### config.mk
export PLATFORM = ihp-sg13g2
export DESIGN_NAME = alu_exec_unit
export DESIGN_NICKNAME = d
export VERILOG_FILES = /design/src/rtl/alu_pkg.sv /design/src/rtl/alu_shift_iter.sv /design/src/rtl/alu_exec_unit.sv
export SDC_FILE = /design/constraint.sdc
export NUM_CORES = 1
export LEC_CHECK = 0
export ABC_AREA = 1
export CAP_MARGIN = 15
export CORE_ASPECT_RATIO = 0.5
export CORE_MARGIN = 25
export CORE_UTILIZATION = 65
export CTS_BUF_LIST = sg13g2_buf_4
export DETAILED_ROUTE_END_ITERATION = 7
export DONT_BUFFER_PORTS = 1
export GPL_ROUTABILITY_DRIVEN = 0
export PLACE_DENSITY = 0.82
export SLEW_MARGIN = 20
export SYNTH_ARGS = -nofsm -noshare
export SYNTH_HDL_FRONTEND = slang
export SYNTH_HIERARCHICAL = 1
export SYNTH_SLANG_ARGS = --single-unit
### constraint.sdc
create_clock -name clk -period 3.95 [get_ports clk]
set_input_delay 0.395 -clock clk [delete_from_list [all_inputs] [get_ports clk]]
set_output_delay 0.395 -clock clk [all_outputs]
set_load 0.005 [all_outputs]
### src/rtl/alu_pkg.sv
// Shared definitions for the execute-stage ALU: selection codes, FSM
// encoding, shift kinds and default widths. The ALU control unit uses
// the same ALU_* codes so both sides agree on the encoding.
package alu_pkg;

    localparam int DEFAULT_XLEN    = 32;
    localparam int DEFAULT_SHAMT_W = 5;

    // ALU selection codes
    localparam logic [3:0] ALU_ADD  = 4'b0000;
    localparam logic [3:0] ALU_SUB  = 4'b0001;
    localparam logic [3:0] ALU_PASS = 4'b0011;
    localparam logic [3:0] ALU_OR   = 4'b0100;
    localparam logic [3:0] ALU_AND  = 4'b0101;
    localparam logic [3:0] ALU_XOR  = 4'b0111;
    localparam logic [3:0] ALU_SRL  = 4'b1000;
    localparam logic [3:0] ALU_SLL  = 4'b1001;
    localparam logic [3:0] ALU_SRA  = 4'b1010;
    localparam logic [3:0] ALU_SLT  = 4'b1101;
    localparam logic [3:0] ALU_SLTU = 4'b1111;

    typedef enum logic [0:0] {
        ST_IDLE  = 1'b0,
        ST_SHIFT = 1'b1
    } alu_state_e;

    typedef enum logic [1:0] {
        SHK_SRL = 2'd0,
        SHK_SLL = 2'd1,
        SHK_SRA = 2'd2
    } shift_kind_e;

    function automatic logic is_shift_sel(input logic [3:0] sel);
        case (sel)
            ALU_SRL, ALU_SLL, ALU_SRA: is_shift_sel = 1'b1;
            default:                   is_shift_sel = 1'b0;
        endcase
    endfunction

    function automatic shift_kind_e shift_kind_of(input logic [3:0] sel);
        case (sel)
            ALU_SLL: shift_kind_of = SHK_SLL;
            ALU_SRA: shift_kind_of = SHK_SRA;
            default: shift_kind_of = SHK_SRL;
        endcase
    endfunction

endpackage

### src/rtl/alu_shift_iter.sv
// Iterative 1-bit-per-cycle shifter. A start pulse latches the operand,
// amount and kind; each following cycle shifts once and decrements the
// counter. 'last' flags the cycle whose edge completes the shift, and
// data_next then carries the final value to be captured by the owner.
module alu_shift_iter
    import alu_pkg::*;
#(
    parameter int XLEN    = DEFAULT_XLEN,
    parameter int SHAMT_W = DEFAULT_SHAMT_W
) (
    input  logic               clk,
    input  logic               rst,
    input  logic               flush,
    input  logic               start,
    input  shift_kind_e        kind_in,
    input  logic [XLEN-1:0]    data_in,
    input  logic [SHAMT_W-1:0] amount,
    output logic               last,
    output logic [XLEN-1:0]    data_next
);

    localparam logic [SHAMT_W-1:0] CNT_ZERO = {SHAMT_W{1'b0}};
    localparam logic [SHAMT_W-1:0] CNT_ONE  = {{(SHAMT_W-1){1'b0}}, 1'b1};

    logic [XLEN-1:0]    shreg_r;
    logic [SHAMT_W-1:0] cnt_r;
    shift_kind_e        kind_r;
    logic [XLEN-1:0]    data_next_s;

    // One-bit shift of the working register according to the latched kind
    always_comb begin
        data_next_s = shreg_r;
        case (kind_r)
            SHK_SRL: data_next_s = {1'b0, shreg_r[XLEN-1:1]};
            SHK_SLL: data_next_s = {shreg_r[XLEN-2:0], 1'b0};
            SHK_SRA: data_next_s = {shreg_r[XLEN-1], shreg_r[XLEN-1:1]};
            default: data_next_s = shreg_r;
        endcase
    end

    // Working register, remaining-count and kind; flush abandons the shift
    always_ff @(posedge clk) begin
        if (rst) begin
            shreg_r <= {XLEN{1'b0}};
            cnt_r   <= CNT_ZERO;
            kind_r  <= SHK_SRL;
        end else if (flush) begin
            cnt_r   <= CNT_ZERO;
        end else if (start) begin
            shreg_r <= data_in;
            cnt_r   <= amount;
            kind_r  <= kind_in;
        end else if (cnt_r != CNT_ZERO) begin
            shreg_r <= data_next_s;
            cnt_r   <= cnt_r - CNT_ONE;
        end else begin
            shreg_r <= shreg_r;
        end
    end

    assign last      = (cnt_r == CNT_ONE);
    assign data_next = data_next_s;

endmodule

### src/rtl/alu_exec_unit.sv
// Execute-stage ALU with a valid/ready handshake on both sides.
// Logic, arithmetic and compare ops produce a registered result one
// cycle after accept; non-zero shifts go through the iterative shifter
// and complete N cycles after accept. Flush drops any in-flight work.
module alu_exec_unit
    import alu_pkg::*;
#(
    parameter int XLEN    = DEFAULT_XLEN,
    parameter int SHAMT_W = DEFAULT_SHAMT_W
) (
    input  logic            clk,
    input  logic            rst,
    input  logic            flush,
    input  logic            in_valid,
    output logic            in_ready,
    input  logic [3:0]      alu_sel,
    input  logic [XLEN-1:0] op_a,
    input  logic [XLEN-1:0] op_b,
    input  logic [4:0]      rd_in,
    output logic            out_valid,
    input  logic            out_ready,
    output logic [XLEN-1:0] result,
    output logic [4:0]      rd_out,
    output logic            zero,
    output logic            illegal_op
);

    alu_state_e         state_r;
    alu_state_e         state_s;
    logic               in_ready_s;
    logic               accept_s;
    logic               start_shift_s;
    logic               load_direct_s;
    logic               shift_last_s;
    logic               shift_done_s;
    logic [XLEN-1:0]    shift_data_s;
    logic [SHAMT_W-1:0] shamt_s;
    logic [XLEN-1:0]    alu_res_s;
    logic               illegal_s;

    logic [XLEN-1:0]    result_r;
    logic [4:0]         rd_r;
    logic [4:0]         shift_rd_r;
    logic               illegal_r;
    logic               out_valid_r;

    assign shamt_s       = op_b[SHAMT_W-1:0];
    assign accept_s      = in_valid && in_ready_s;
    assign start_shift_s = accept_s && is_shift_sel(alu_sel) && (shamt_s != {SHAMT_W{1'b0}});
    assign load_direct_s = accept_s && !start_shift_s;
    assign shift_done_s  = (state_r == ST_SHIFT) && shift_last_s;

    // Single-cycle datapath; shift codes here only ever see shamt == 0
    always_comb begin
        alu_res_s = {XLEN{1'b0}};
        illegal_s = 1'b0;
        case (alu_sel)
            ALU_ADD:  alu_res_s = op_a + op_b;
            ALU_SUB:  alu_res_s = op_a - op_b;
            ALU_PASS: alu_res_s = op_b;
            ALU_OR:   alu_res_s = op_a | op_b;
            ALU_AND:  alu_res_s = op_a & op_b;
            ALU_XOR:  alu_res_s = op_a ^ op_b;
            ALU_SRL:  alu_res_s = op_a;
            ALU_SLL:  alu_res_s = op_a;
            ALU_SRA:  alu_res_s = op_a;
            ALU_SLT:  alu_res_s = {{(XLEN-1){1'b0}}, ($signed(op_a) < $signed(op_b))};
            ALU_SLTU: alu_res_s = {{(XLEN-1){1'b0}}, (op_a < op_b)};
            default: begin
                alu_res_s = {XLEN{1'b0}};
                illegal_s = 1'b1;
            end
        endcase
    end

    alu_shift_iter #(
        .XLEN    (XLEN),
        .SHAMT_W (SHAMT_W)
    ) u_shift (
        .clk       (clk),
        .rst       (rst),
        .flush     (flush),
        .start     (start_shift_s),
        .kind_in   (shift_kind_of(alu_sel)),
        .data_in   (op_a),
        .amount    (shamt_s),
        .last      (shift_last_s),
        .data_next (shift_data_s)
    );

    // FSM state register; flush returns to IDLE
    always_ff @(posedge clk) begin
        if (rst) begin
            state_r <= ST_IDLE;
        end else if (flush) begin
            state_r <= ST_IDLE;
        end else begin
            state_r <= state_s;
        end
    end

    // FSM next-state: enter SHIFT on a non-zero shift, leave on its last step
    always_comb begin
        state_s = state_r;
        case (state_r)
            ST_IDLE: begin
                if (start_shift_s) begin
                    state_s = ST_SHIFT;
                end else begin
                    state_s = ST_IDLE;
                end
            end
            ST_SHIFT: begin
                if (shift_last_s) begin
                    state_s = ST_IDLE;
                end else begin
                    state_s = ST_SHIFT;
                end
            end
            default: state_s = ST_IDLE;
        endcase
    end

    // FSM outputs: accept only when idle, not flushing and the output slot frees
    always_comb begin
        in_ready_s = 1'b0;
        if ((state_r == ST_IDLE) && !flush && (!out_valid_r || out_ready)) begin
            in_ready_s = 1'b1;
        end else begin
            in_ready_s = 1'b0;
        end
    end

    // Destination tag captured at shift start, released when the shift ends
    always_ff @(posedge clk) begin
        if (rst) begin
            shift_rd_r <= 5'd0;
        end else if (start_shift_s) begin
            shift_rd_r <= rd_in;
        end else begin
            shift_rd_r <= shift_rd_r;
        end
    end

    // Output register: load on direct accept or shift completion, else hold/consume
    always_ff @(posedge clk) begin
        if (rst) begin
            out_valid_r <= 1'b0;
            result_r    <= {XLEN{1'b0}};
            rd_r        <= 5'd0;
            illegal_r   <= 1'b0;
        end else if (flush) begin
            out_valid_r <= 1'b0;
        end else if (load_direct_s) begin
            out_valid_r <= 1'b1;
            result_r    <= alu_res_s;
            rd_r        <= rd_in;
            illegal_r   <= illegal_s;
        end else if (shift_done_s) begin
            out_valid_r <= 1'b1;
            result_r    <= shift_data_s;
            rd_r        <= shift_rd_r;
            illegal_r   <= 1'b0;
        end else if (out_ready) begin
            out_valid_r <= 1'b0;
        end else begin
            out_valid_r <= out_valid_r;
        end
    end

    assign in_ready   = in_ready_s;
    assign out_valid  = out_valid_r;
    assign result     = result_r;
    assign rd_out     = rd_r;
    assign illegal_op = illegal_r;
    assign zero       = (result_r == {XLEN{1'b0}});

endmodule

==> results.md, run 1 <==
* CP Data Arrival Time at 3480 ps
* HPWL after DPL at 35800 µm
* Share of Yosys cell area claimed by the top area cell type at 24.9%
* Setup TNS Final at 0 ps
* Initial detailed-routing violation count at 1071
* Finish-stage setup viols at 0
* H-tree Lvls at 4
* Nets at 1692
* Final clock skew at 15.3 ps
* Slowest stage delay, CP at 210 ps
* Most common cell in the synthesized netlist: nor2_1
* Yosys Warn Count at 4
* CP max FO at 5
* Post-CTS Setup Repair Bufs at 0
* Tcrit/Tclk final at 83.7%
* Ys flop type: dfrbpq_1
* Worst setup startpoint: op_a[1]
* Synthesized area per cell at 11.0 µm²
* Rel. slew slack at 78.1%
* Sequential fraction of the synthesis area at 24.9%
* Vias in the first global route at 9900
* Status: finished with violations
* Final antenna-violating net count at 0
* Fin. max-slew vios at 0
* Mapped Area at 0.0166 mm²
* Worst path required time at 4130 ps
* GRT Overall Usage at 12.5%
* Total power draw at 2.28 mW
* Most common library cells after synthesis: 259 x nor2_1, 235 x nand2_1, 193 x inv_1
* Hold Crit Class: in -> reg
* Die width at 276 µm
* ANT cells at 0
* Root Buffer: buf_4
* Initial Util at 67.1%
* Fin area at 0.0171 mm²
* Clk pin slew, worst setup/hold paths at 60 ps
* Routed vias/inst at 6.37
* TAP cells at 0
* Fmax at 303 MHz
* Fillers at 1375
* Die Ht at 163 µm
* Minimum clock period at 3300 ps
* Post-DP Area at 0.0167 mm²
* Post-CTS Hold Fix Bufs at 0
* Post_cts resized at 0
* DRC errors left at 0
* Hold Path Origin: rst
* Fin. Hold Viols at 0
* Initial antenna violation count at 0
* Failing checks: max-fanout violations
* Max Root-Sink Buffers at 2
* GRT overflow at 0
* Share of cells above drive strength 1 at 9.73%
* Routed vias at 10400
* TritonCTS buffer count at 17
* Core area at 0.0247 mm²
* Yosys reg bits at 84
* Max-fanout violation count at 1
* Drt wl/cell at 26.7 µm
* Synth Instances at 1505
* PwrDens at 134 mW/mm²
* Final WS setup at 645 ps
* Pleak at 523 nW
* Worst skew pair latency at 300 ps
* Reg2reg start: out_valid
* Row cnt at 29
* Area grow syn2layout at 3.06%
* Clk sinks at 84
* Crit end category: flip-flop
* Largest net degree at the start of global routing at 36
* Multi-input gate area at 0.0103 mm²
* Hold WS at 144 ps
* First-pass GRT wire length at 65400 µm
* Max VDD drop at 3.86 mV
* Number of top-level pins at 119
* Startpoint types: input pin
* Slowest CP cell: xor2_1
* Die footprint at 0.0449 mm²
* RSZ-0062 raised after global routing: no
* Dpl ws at 436 ps
* Pre-antenna DRT Iters at 5
* Worst path most repeated cell: nand2_2
* Max_cap viols at 0
* I/O Buffers at 0
* Worst slew pin tran at 548 ps
* Leading area contributor after synthesis: dfrbpq_1
* Yosys cell types at 32
* Synth top area cells: dfrbpq_1 25%, nor2_1 11%, nand2_1 10%, nand3_1 8.3%, inv_1 6.3%
* Sequential cell area at 0.00412 mm²
* Post-Route WL at 43300 µm
* Clock tree from TritonCTS: done
* Critical path type: in -> reg
worst max-delay path: cells and delay by family:
family	cells	cell delay [ps]
and+or+nand+nor	45	2630
AOI/OAI and AO/OA	2	150
xor gates and xnor gates	2	280
path summary, 6_finish.rpt:
| check | cells after the start | to | slack, ps |
|---|---|---|---|
| setup / recovery | 49 | result[30] | 650 |
| hold / removal | 1 | result[31] | 140 |
| setup reg to reg | 13 | u_shift/shreg_r[25] | 1630 |
| hold reg to reg | 2 | shift_rd_r[2] | 300 |
cell type report:
cell class	instances	area share, %
Clock buffer	17	1.45
Clock inverter	12	0.383
Inverter	198	6.46
Multi-Input combinational cell	1145	60.4
Sequential cell	84	24.1
Tie cell	84	3.57
Timing Repair Buffer	84	3.57
logic make-up after synthesis:
kind of cell	count (synthesis)	share of synthesized area, %
XOR/XNOR	17	1.49
AO/OA/AOI/OAI	221	13.4
AND/OR/NAND/NOR	907	47.3
flip-flops	84	24.9
buffers and inverters	274	12.8
other	2	0.0877
registers in the layout, summed over array words and instances, names as in the netlist:
signal,flops
result,32
state_r,1
u_shift/kind_r,2
rd_out,5
illegal_op,1
out_valid,1
u_shift/cnt_r,5
u_shift/shreg_r,32
shift_rd_r,5
through the flow:
stage | utilization (%) | cells
3_5_place_dp | 67.9 | 1595
6_report | 69.1 | 1624
2_1_floorplan | - | 1587
4_1_cts | 69.1 | 1624
3_3_place_gp | 67.9 | 1595
5_1_grt | 69.1 | 1624
power breakdown:
part / switching, mW / internal (mW)
logic: 0.404 / 0.213
clock network: 0.240 / 0.167
registers: 0.0221 / 1.23
total: 0.666 / 1.61
layout by cell type (no fill, tap or decap):
cell type and count:
a22oi_1 21, nor2_1 259, nor2_2 10, xor2_1 5, tiehi 84, dfrbpq_1 84, inv_4 4, nand2b_1 41
nand2b_2 1, nor4_1 10, and3_1 2, a21oi_2 8, xnor2_1 12, nor3_2 25, inv_2 1, a221oi_1 25
nand4_1 25, nand3_1 152, buf_1 84, nor3_1 11, nand2_1 235, a21o_1 1, nor2b_1 27, nand3b_1 17
inv_1 205, buf_4 17, a21oi_1 97, o21ai_1 69, nand2_2 92
metal layers:
metal	GRT usage (%)	up-vias	wire length [µm]
Metal1	-	5065	-
Metal5	0.623	-	859
Metal3	22.3	597	21000
Metal2	26.9	4640	18300
Metal4	0.732	49	3110
(Power assumes the default switching activity.)
==> inputs of run 2 (changes only) <==
==> constraint.sdc (replaced) <==
create_clock -name clk -period 3.2 [get_ports clk]
set_input_delay 0.32 -clock clk [delete_from_list [all_inputs] [get_ports clk]]
set_output_delay 0.32 -clock clk [all_outputs]
set_load 0.005 [all_outputs]
==> run 2 against run 1 <==
Effect of this change:
- sequential share of layout area decreased by 0.83 points
- the run still ends with max-fanout violations unresolved
- combinational power increased by 31%
- critical path depth decreased by 14
- clock power increased by 22%
- first-iteration DRC count decreased by 14%
- routed wire length increased by 2.9%
- critical endpoint is now result[29]
- largest cell class unchanged
- flip-flop and latch count unchanged
- via count increased by 3.9%
- worst setup slack got worse by 610 ps
- count of clock-buffer cells in the layout unchanged
- cell count increased by 4.6%
==> results.md, run 2 (same netlist as run 1, synthesis figures left out) <==
* Failing checks: max-fanout violations
* Pleak at 500 nW (-4.4%)
* Largest net degree at the start of global routing at 36 (unchanged)
* Final WS setup at 32.8 ps (-613 ps)
* Dpl ws at -160 ps (-596 ps)
* HPWL after DPL at 36400 µm (+1.5%)
* PwrDens at 161 mW/mm² (+21%)
* Vias in the first global route at 10100 (+1.7%)
* Worst skew pair latency at 310 ps (about the same)
* Final clock skew at 17.1 ps (+1.76 ps)
* Post-Route WL at 44600 µm (+2.9%)
* Sequential cell area at 0.00412 mm² (unchanged)
* Max Root-Sink Buffers at 2 (unchanged)
* DRC errors left at 0 (unchanged)
* Initial antenna violation count at 0 (unchanged)
* Nets at 1767 (+4.4%)
* Clock tree from TritonCTS: done
* Root Buffer: buf_4
* GRT Max-Usage Layer: Metal2
* Final Util at 71.6% (+2.5 points)
* ANT cells at 0 (unchanged)
* Die footprint at 0.0449 mm² (unchanged)
* Initial detailed-routing violation count at 920 (-14%)
* Die Ht at 163 µm (unchanged)
* Clk pin slew, worst setup/hold paths at 60 ps (about the same)
* TAP cells at 0 (unchanged)
* Metal3 Use GR at 22.8% (+0.53 points)
* Fin. max-slew vios at 0 (unchanged)
* CP Data Arrival Time at 3350 ps (-130 ps)
* Fillers at 1298 (-5.6%)
* GRT Overall Usage at 12.7% (+0.14 points)
* Core area at 0.0247 mm² (unchanged)
* Wire length on Metal3 at 22000 µm (+4.6%)
* Max-fanout violation count at 1 (unchanged)
* Hold Crit Class: in -> reg
* Crit end category: flip-flop
* Critical path type: in -> reg
* TritonCTS buffer count at 17 (unchanged)
* Rel. slew slack at 82.8% (+4.7 points)
* GRT overflow at 0 (unchanged)
* Share of cells above drive strength 1 at 10.2% (+0.51 points)
* Row cnt at 29 (unchanged)
* Multi-input gate area at 0.0104 mm² (+0.46%)
* Commonest non-fill, non-tap cell in the layout: nor2_1
* Hold WS at 64.7 ps (-79.8 ps)
* Final antenna-violating net count at 0 (unchanged)
* Number of top-level pins at 119 (unchanged)
* Fmax at 316 MHz
* Area grow syn2layout at 6.72%
* Minimum clock period at 3170 ps
* Drt wl/cell at 26.3 µm (-1.6%)
* Post-CTS Hold Fix Bufs at 0 (unchanged)
* Startpoint types: input pin
* Slowest CP cell: nand3_1
* Worst path required time at 3380 ps (-750 ps)
* Routed vias at 10800 (+3.9%)
* Max_cap viols at 0 (unchanged)
* Routed vias/inst at 6.33 (-0.70%)
* Commonest non-fill, non-tap cells in the layout: 259 x nor2_1, 229 x nand2_1, 205 x inv_1, 154 x buf_1, 152 x nand3_1
* Metal2 usage in global routing at 27.5% (+0.60 points)
* Clk sinks at 84 (unchanged)
* Fin. Hold Viols at 0 (unchanged)
* Die width at 276 µm (unchanged)
* Max VDD drop at 4.63 mV (+20%)
* Finish-stage setup viols at 0 (unchanged)
* H-tree Lvls at 4 (unchanged)
* First-pass GRT wire length at 66600 µm (+1.8%)
* Slowest stage delay, CP at 150 ps (-60 ps)
* CP max FO at 6 (+1)
* RSZ-0062 raised after global routing: yes
* Metal2 WL at 18600 µm (+1.4%)
* Worst slew pin tran at 431 ps (-117 ps)
* Worst path most repeated cell: nand3_1
* Status: finished with violations
* I/O Buffers at 0 (unchanged)
* Tcrit/Tclk final at 99.0%
* Initial Util at 67.1% (unchanged)
* Grt Metal4 use at 0.868% (+0.14 points)
* Pre-antenna DRT Iters at 5 (unchanged)
* Metal4 WL post-DR at 3750 µm (+21%)
-- run 2: cell count changes in the layout (fill, tap and decap cells not counted) --
cell     previous run  this run
a21oi_2             8        12
buf_1              84       154
buf_4              17        18
a21oi_1            97        93
nand2_1           235       229
buf_2               0         4
nor2b_2             0         1
nor2b_1            27        26
nand2_2            92        98
-- run 2: repair_timing --
item | in CTS | in global routing
endpoints found under the setup margin | 0 | 8
gates resized for setup | 0 | 15
setup buffers | 0 | 28
-- run 2: metrics by stage --
step	cells	cell area [µm²]	TNS, ps	power (mW)
floorplan	1587	17100	0	2.17
global placement	1642	17100	-3.82	2.30
detailed placement	1642	17100	-783	2.33
CTS	1671	17400	0	2.81
global route	1699	17700	-1090	2.98
finish	1699	17700	0	2.85
-- run 2: area by class of cell --
class	instances	area share, %
tie	84	3.45
timing repair buffer	159	6.62
clock inverter	12	0.370
inverter	198	6.24
clock buffer	17	1.40
sequential	84	23.3
multi-input combinational	1145	58.6
-- run 2: per-layer routing --
layer,part of all wire [%],vias to the layer above
Metal4,8.4,44
Metal1,-,5209
Metal3,49,692
Metal2,42,4808
Metal5,0.63,-
-- run 2: where the power goes --
part,switching (mW),internal (mW)
sequential,0.0277,1.52
combinational,0.514,0.291
clock,0.289,0.206
-- run 2: critical path: cells and delay by family --
family	cells	cell delay [ps]
xor gates and xnor gates	1	110
AOI/OAI and AO/OA	5	420
and+or+nand+nor	28	2410
buffers and inverters	1	90
-- run 2: path summary, 6_finish.rpt --
kind | startpoint | endpoint | slack [ps] | cells past startpoint
max | op_b[1] | result[29] | 30 | 35
min | rst | result[30] | 60 | 1
max reg2reg | out_valid | result[25] | 850 | 12
min reg2reg | shift_rd_r[3] | shift_rd_r[3] | 310 | 2
==> inputs of run 3 (changes only) <==
--- a/config.mk
+++ b/config.mk
@@ -14,9 +14,9 @@
 export DETAILED_ROUTE_END_ITERATION = 7
 export DONT_BUFFER_PORTS = 1
 export GPL_ROUTABILITY_DRIVEN = 0
+export HOLD_SLACK_MARGIN = 0.02
 export PLACE_DENSITY = 0.82
 export SLEW_MARGIN = 20
 export SYNTH_ARGS = -nofsm -noshare
 export SYNTH_HDL_FRONTEND = slang
-export SYNTH_HIERARCHICAL = 1
 export SYNTH_SLANG_ARGS = --single-unit
==> run 3 against run 2 <==
Effect of this change:
- the flow still finishes with violations (max-fanout violations)
- hold slack improved by 10 ps
- die area fell by 7.4%
- maximum frequency rose by 21%
- synthesized cell count fell by 10%
- combinational power fell by 29%
- non-clock buffer count fell by 74
- sequential share of layout area rose by 2.8 points
- power fell by 7.4%
- critical path depth fell by 23
- largest cell class unchanged
- largest power group unchanged
==> results.md, run 3 <==
* Logic pwr share at 21.7% (-6.6 points)
* RSZ-0062 raised after global routing: no
* Max Root-Sink Buffers at 2 (unchanged)
* Most common cell in the synthesized netlist: nand2_1
* Drt wl/cell at 26.2 µm (-0.38%)
* HPWL after DPL at 31900 µm (-12%)
* Setup TNS Final at 0 ps (unchanged)
* Seq pwr share at 59.7% (+5.4 points)
* PwrDens at 168 mW/mm² (+3.8%)
* Dpl ws at 375 ps (+535 ps)
* Metal2 WL at 18100 µm (-2.3%)
* Root Buffer: buf_4
* GRT overflow at 0 (unchanged)
* Max VDD drop at 7.08 mV (+53%)
* ANT cells at 0 (unchanged)
* Net switching power at 711 µW (-14%)
* Worst slew pin tran at 532 ps (+101 ps)
* I/O Buffers at 0 (unchanged)
* Row cnt at 27 (-6.9%)
* Fmax at 382 MHz (+21%)
* Net Sw Frac at 27.0% (-2.2 points)
* Final antenna-violating net count at 0 (unchanged)
* Number of top-level pins at 119 (unchanged)
* Share of Yosys cell area claimed by the top area cell type at 27.6% (+2.7 points)
* Initial antenna violation count at 0 (unchanged)
* CP max FO at 8 (+2)
* Status: finished with violations
* Finish-stage setup viols at 0 (unchanged)
* Initial detailed-routing violation count at 873 (-5.1%)
* Max-fanout violation count at 1 (unchanged)
* Multi-input gate area at 0.00912 mm² (-12%)
* Worst skew pair latency at 300 ps (about the same)
* Post_cts resized at 0 (unchanged)
* Pre-antenna DRT Iters at 5 (unchanged)
* Synth top area cells: dfrbpq_1 28%, a21oi_1 11%, nand2_1 10%, nor2_1 9.0%, o21ai_1 7.2%
* Fin. max-slew vios at 0 (unchanged)
* Die footprint at 0.0416 mm² (-7.4%)
* Routed vias at 9736 (-9.5%)
* Die Ht at 157 µm (-3.5%)
* Hold Crit Class: in -> reg
* Compound-Gate Fraction of Synth Area at 26.3% (+13 points)
* Mux cell area share after synthesis at 0% (unchanged)
* Pleak at 420 nW (-16%)
* Max_cap viols at 0 (unchanged)
* Final WS setup at 582 ps (+550 ps)
* Fillers at 1169 (-9.9%)
* Yosys reg bits at 84 (unchanged)
* Wire length on Metal3 at 17500 µm (-20%)
* Worst path required time at 3370 ps (about the same)
* Routed vias/inst at 6.58 (+4.0%)
* First-pass GRT wire length at 59600 µm (-11%)
* GRT Overall Usage at 12.2% (-0.48 points)
* Post-synthesis xor/xnor area fraction at 0.680% (-0.81 points)
* TAP cells at 0 (unchanged)
* Synth Instances at 1353 (-10%)
* Sequential fraction of the synthesis area at 27.6% (+2.7 points)
* Post-Route WL at 38700 µm (-13%)
* Initial Util at 68.5% (+1.4 points)
* Metal4 WL post-DR at 2840 µm (-24%)
* Sequential cell area at 0.00412 mm² (unchanged)
* Mapped Area at 0.0149 mm² (-9.8%)
* Largest family of logic cells by synthesized area: simple AND/OR/NAND/NOR gates
* Post-CTS Setup Repair Bufs at 0 (unchanged)
* Final clock skew at 8.89 ps (-8.18 ps)
* Area grow syn2layout at 5.42%
* Nets at 1547 (-12%)
* Crit end category: flip-flop
* Core area at 0.0218 mm² (-12%)
* Commonest non-fill, non-tap cells in the layout: 212 x nand2_1, 188 x a21oi_1, 186 x nor2_1, 182 x inv_1, 118 x o21ai_1
* TritonCTS buffer count at 17 (unchanged)
* Leading area contributor after synthesis: dfrbpq_1
* Post-CTS Hold Fix Bufs at 0 (unchanged)
* Pint at 1.93 mW (-4.6%)
* Most common library cells after synthesis: 212 x nand2_1, 188 x a21oi_1, 186 x nor2_1
* Startpoint types: flip-flop
* Fin. Hold Viols at 0 (unchanged)
* Die width at 264 µm (-4.1%)
* CP Data Arrival Time at 2790 ps (-560 ps)
* Vias in the first global route at 8997 (-11%)
* Clock power share at 18.6% (+1.2 points)
* Clk pin slew, worst setup/hold paths at 50 ps (about the same)
* Final Util at 72.2% (+0.65 points)
* Failing checks: max-fanout violations
* DRC errors left at 0 (unchanged)
* Yosys cell types at 33 (+3.1%)
* Rel. slew slack at 78.8% (-4.0 points)
* Synthesized area per cell at 11.0 µm² (+0.38%)
* Hold WS at 74.9 ps (+10.2 ps)
* Yosys Warn Count at 1 (-3)
* Commonest non-fill, non-tap cell in the layout: nand2_1
* Simple-Gate Fraction of Synth Area at 34.1% (-13 points)
* Critical path type: reg -> reg
* Largest net degree at the start of global routing at 35 (-2.8%)
* Clock tree from TritonCTS: done
* Minimum clock period at 2620 ps (-550 ps)
* H-tree Lvls at 4 (unchanged)
* Share of cells above drive strength 1 at 4.67% (-5.6 points)
* Clk sinks at 84 (unchanged)
* Tcrit/Tclk final at 81.8% (-17 points)
* Ys flop type: dfrbpq_1
[run 3: cell count changes after synthesis, moves of 21 or more]
cell,previous run,this run
nand2_1,235,212
nor2_1,259,186
nand2b_1,41,11
nand3_1,152,103
buf_1,36,57
nor3_2,25,0
nand2_2,92,34
a221oi_1,25,57
a21oi_1,97,188
inv_1,193,170
o21ai_1,69,118
[run 3: stage by stage]
stage	total power [mW]	instance area (µm²)	std cells
CTS	2.62	15700	1479
finish	2.64	15700	1479
floorplan	2.03	15500	1436
global route	2.75	15700	1479
detailed placement	2.15	15400	1450
global placement	2.13	15400	1450
[run 3: path summary, 6_finish.rpt]
| kind | start | endpoint | slack (ps) | cells past startpoint |
|---|---|---|---|---|
| worst max-delay path | out_valid | result[15] | 580 | 12 |
| worst min-delay path | rst | result[31] | 70 | 1 |
| worst max register to register | out_valid | result[15] | 580 | 12 |
| worst min register to register | shift_rd_r[2] | shift_rd_r[2] | 300 | 2 |
[run 3: cell families after synthesis]
group                     count (synthesis)
buffers and inverters                   247
AOI/OAI and AO/OA                       391
DFF                                      84
other                                     1
and+or+nand+nor                         623
xor gates and xnor gates                  7
[run 3: cell type report]
cell class	instances	share of cell area [%]
tie	84	3.87
clock buffer	17	1.57
timing repair buffer	85	3.93
inverter	176	6.18
multi-input combinational	1021	57.9
sequential	84	26.1
clock inverter	12	0.415
[run 3: power groups by stage]
stage | Sequential (mW) | Clock (mW) | Combinational, mW
2_1_floorplan | 1.58 | 0 | 0.452
6_report | 1.58 | 0.491 | 0.572
3_5_place_dp | 1.60 | 0 | 0.554
3_3_place_gp | 1.59 | 0 | 0.534
4_1_cts | 1.58 | 0.488 | 0.557
5_1_grt | 1.58 | 0.534 | 0.638
[run 3: worst max-delay path: stages (launching register included)]
cell and delay [ps]:
dfrbpq_1 200, nor2b_1 90, nor3_1 160, nand2_1 120, inv_1 70, nand2_1 230, inv_1 280, a21oi_1 100
nor2_1 430, buf_1 290, buf_1 210, nand3_1 230, a21oi_1 100
[run 3: metal layers]
metal   vias to the layer above  global-route usage (%)  share of wire [%]
Metal1                     4798                       -                  -
Metal2                     4400                    29.5                 47
Metal3                      524                    19.9                 45
Metal4                       14                   0.439                7.3
Metal5                        -                       0               0.40
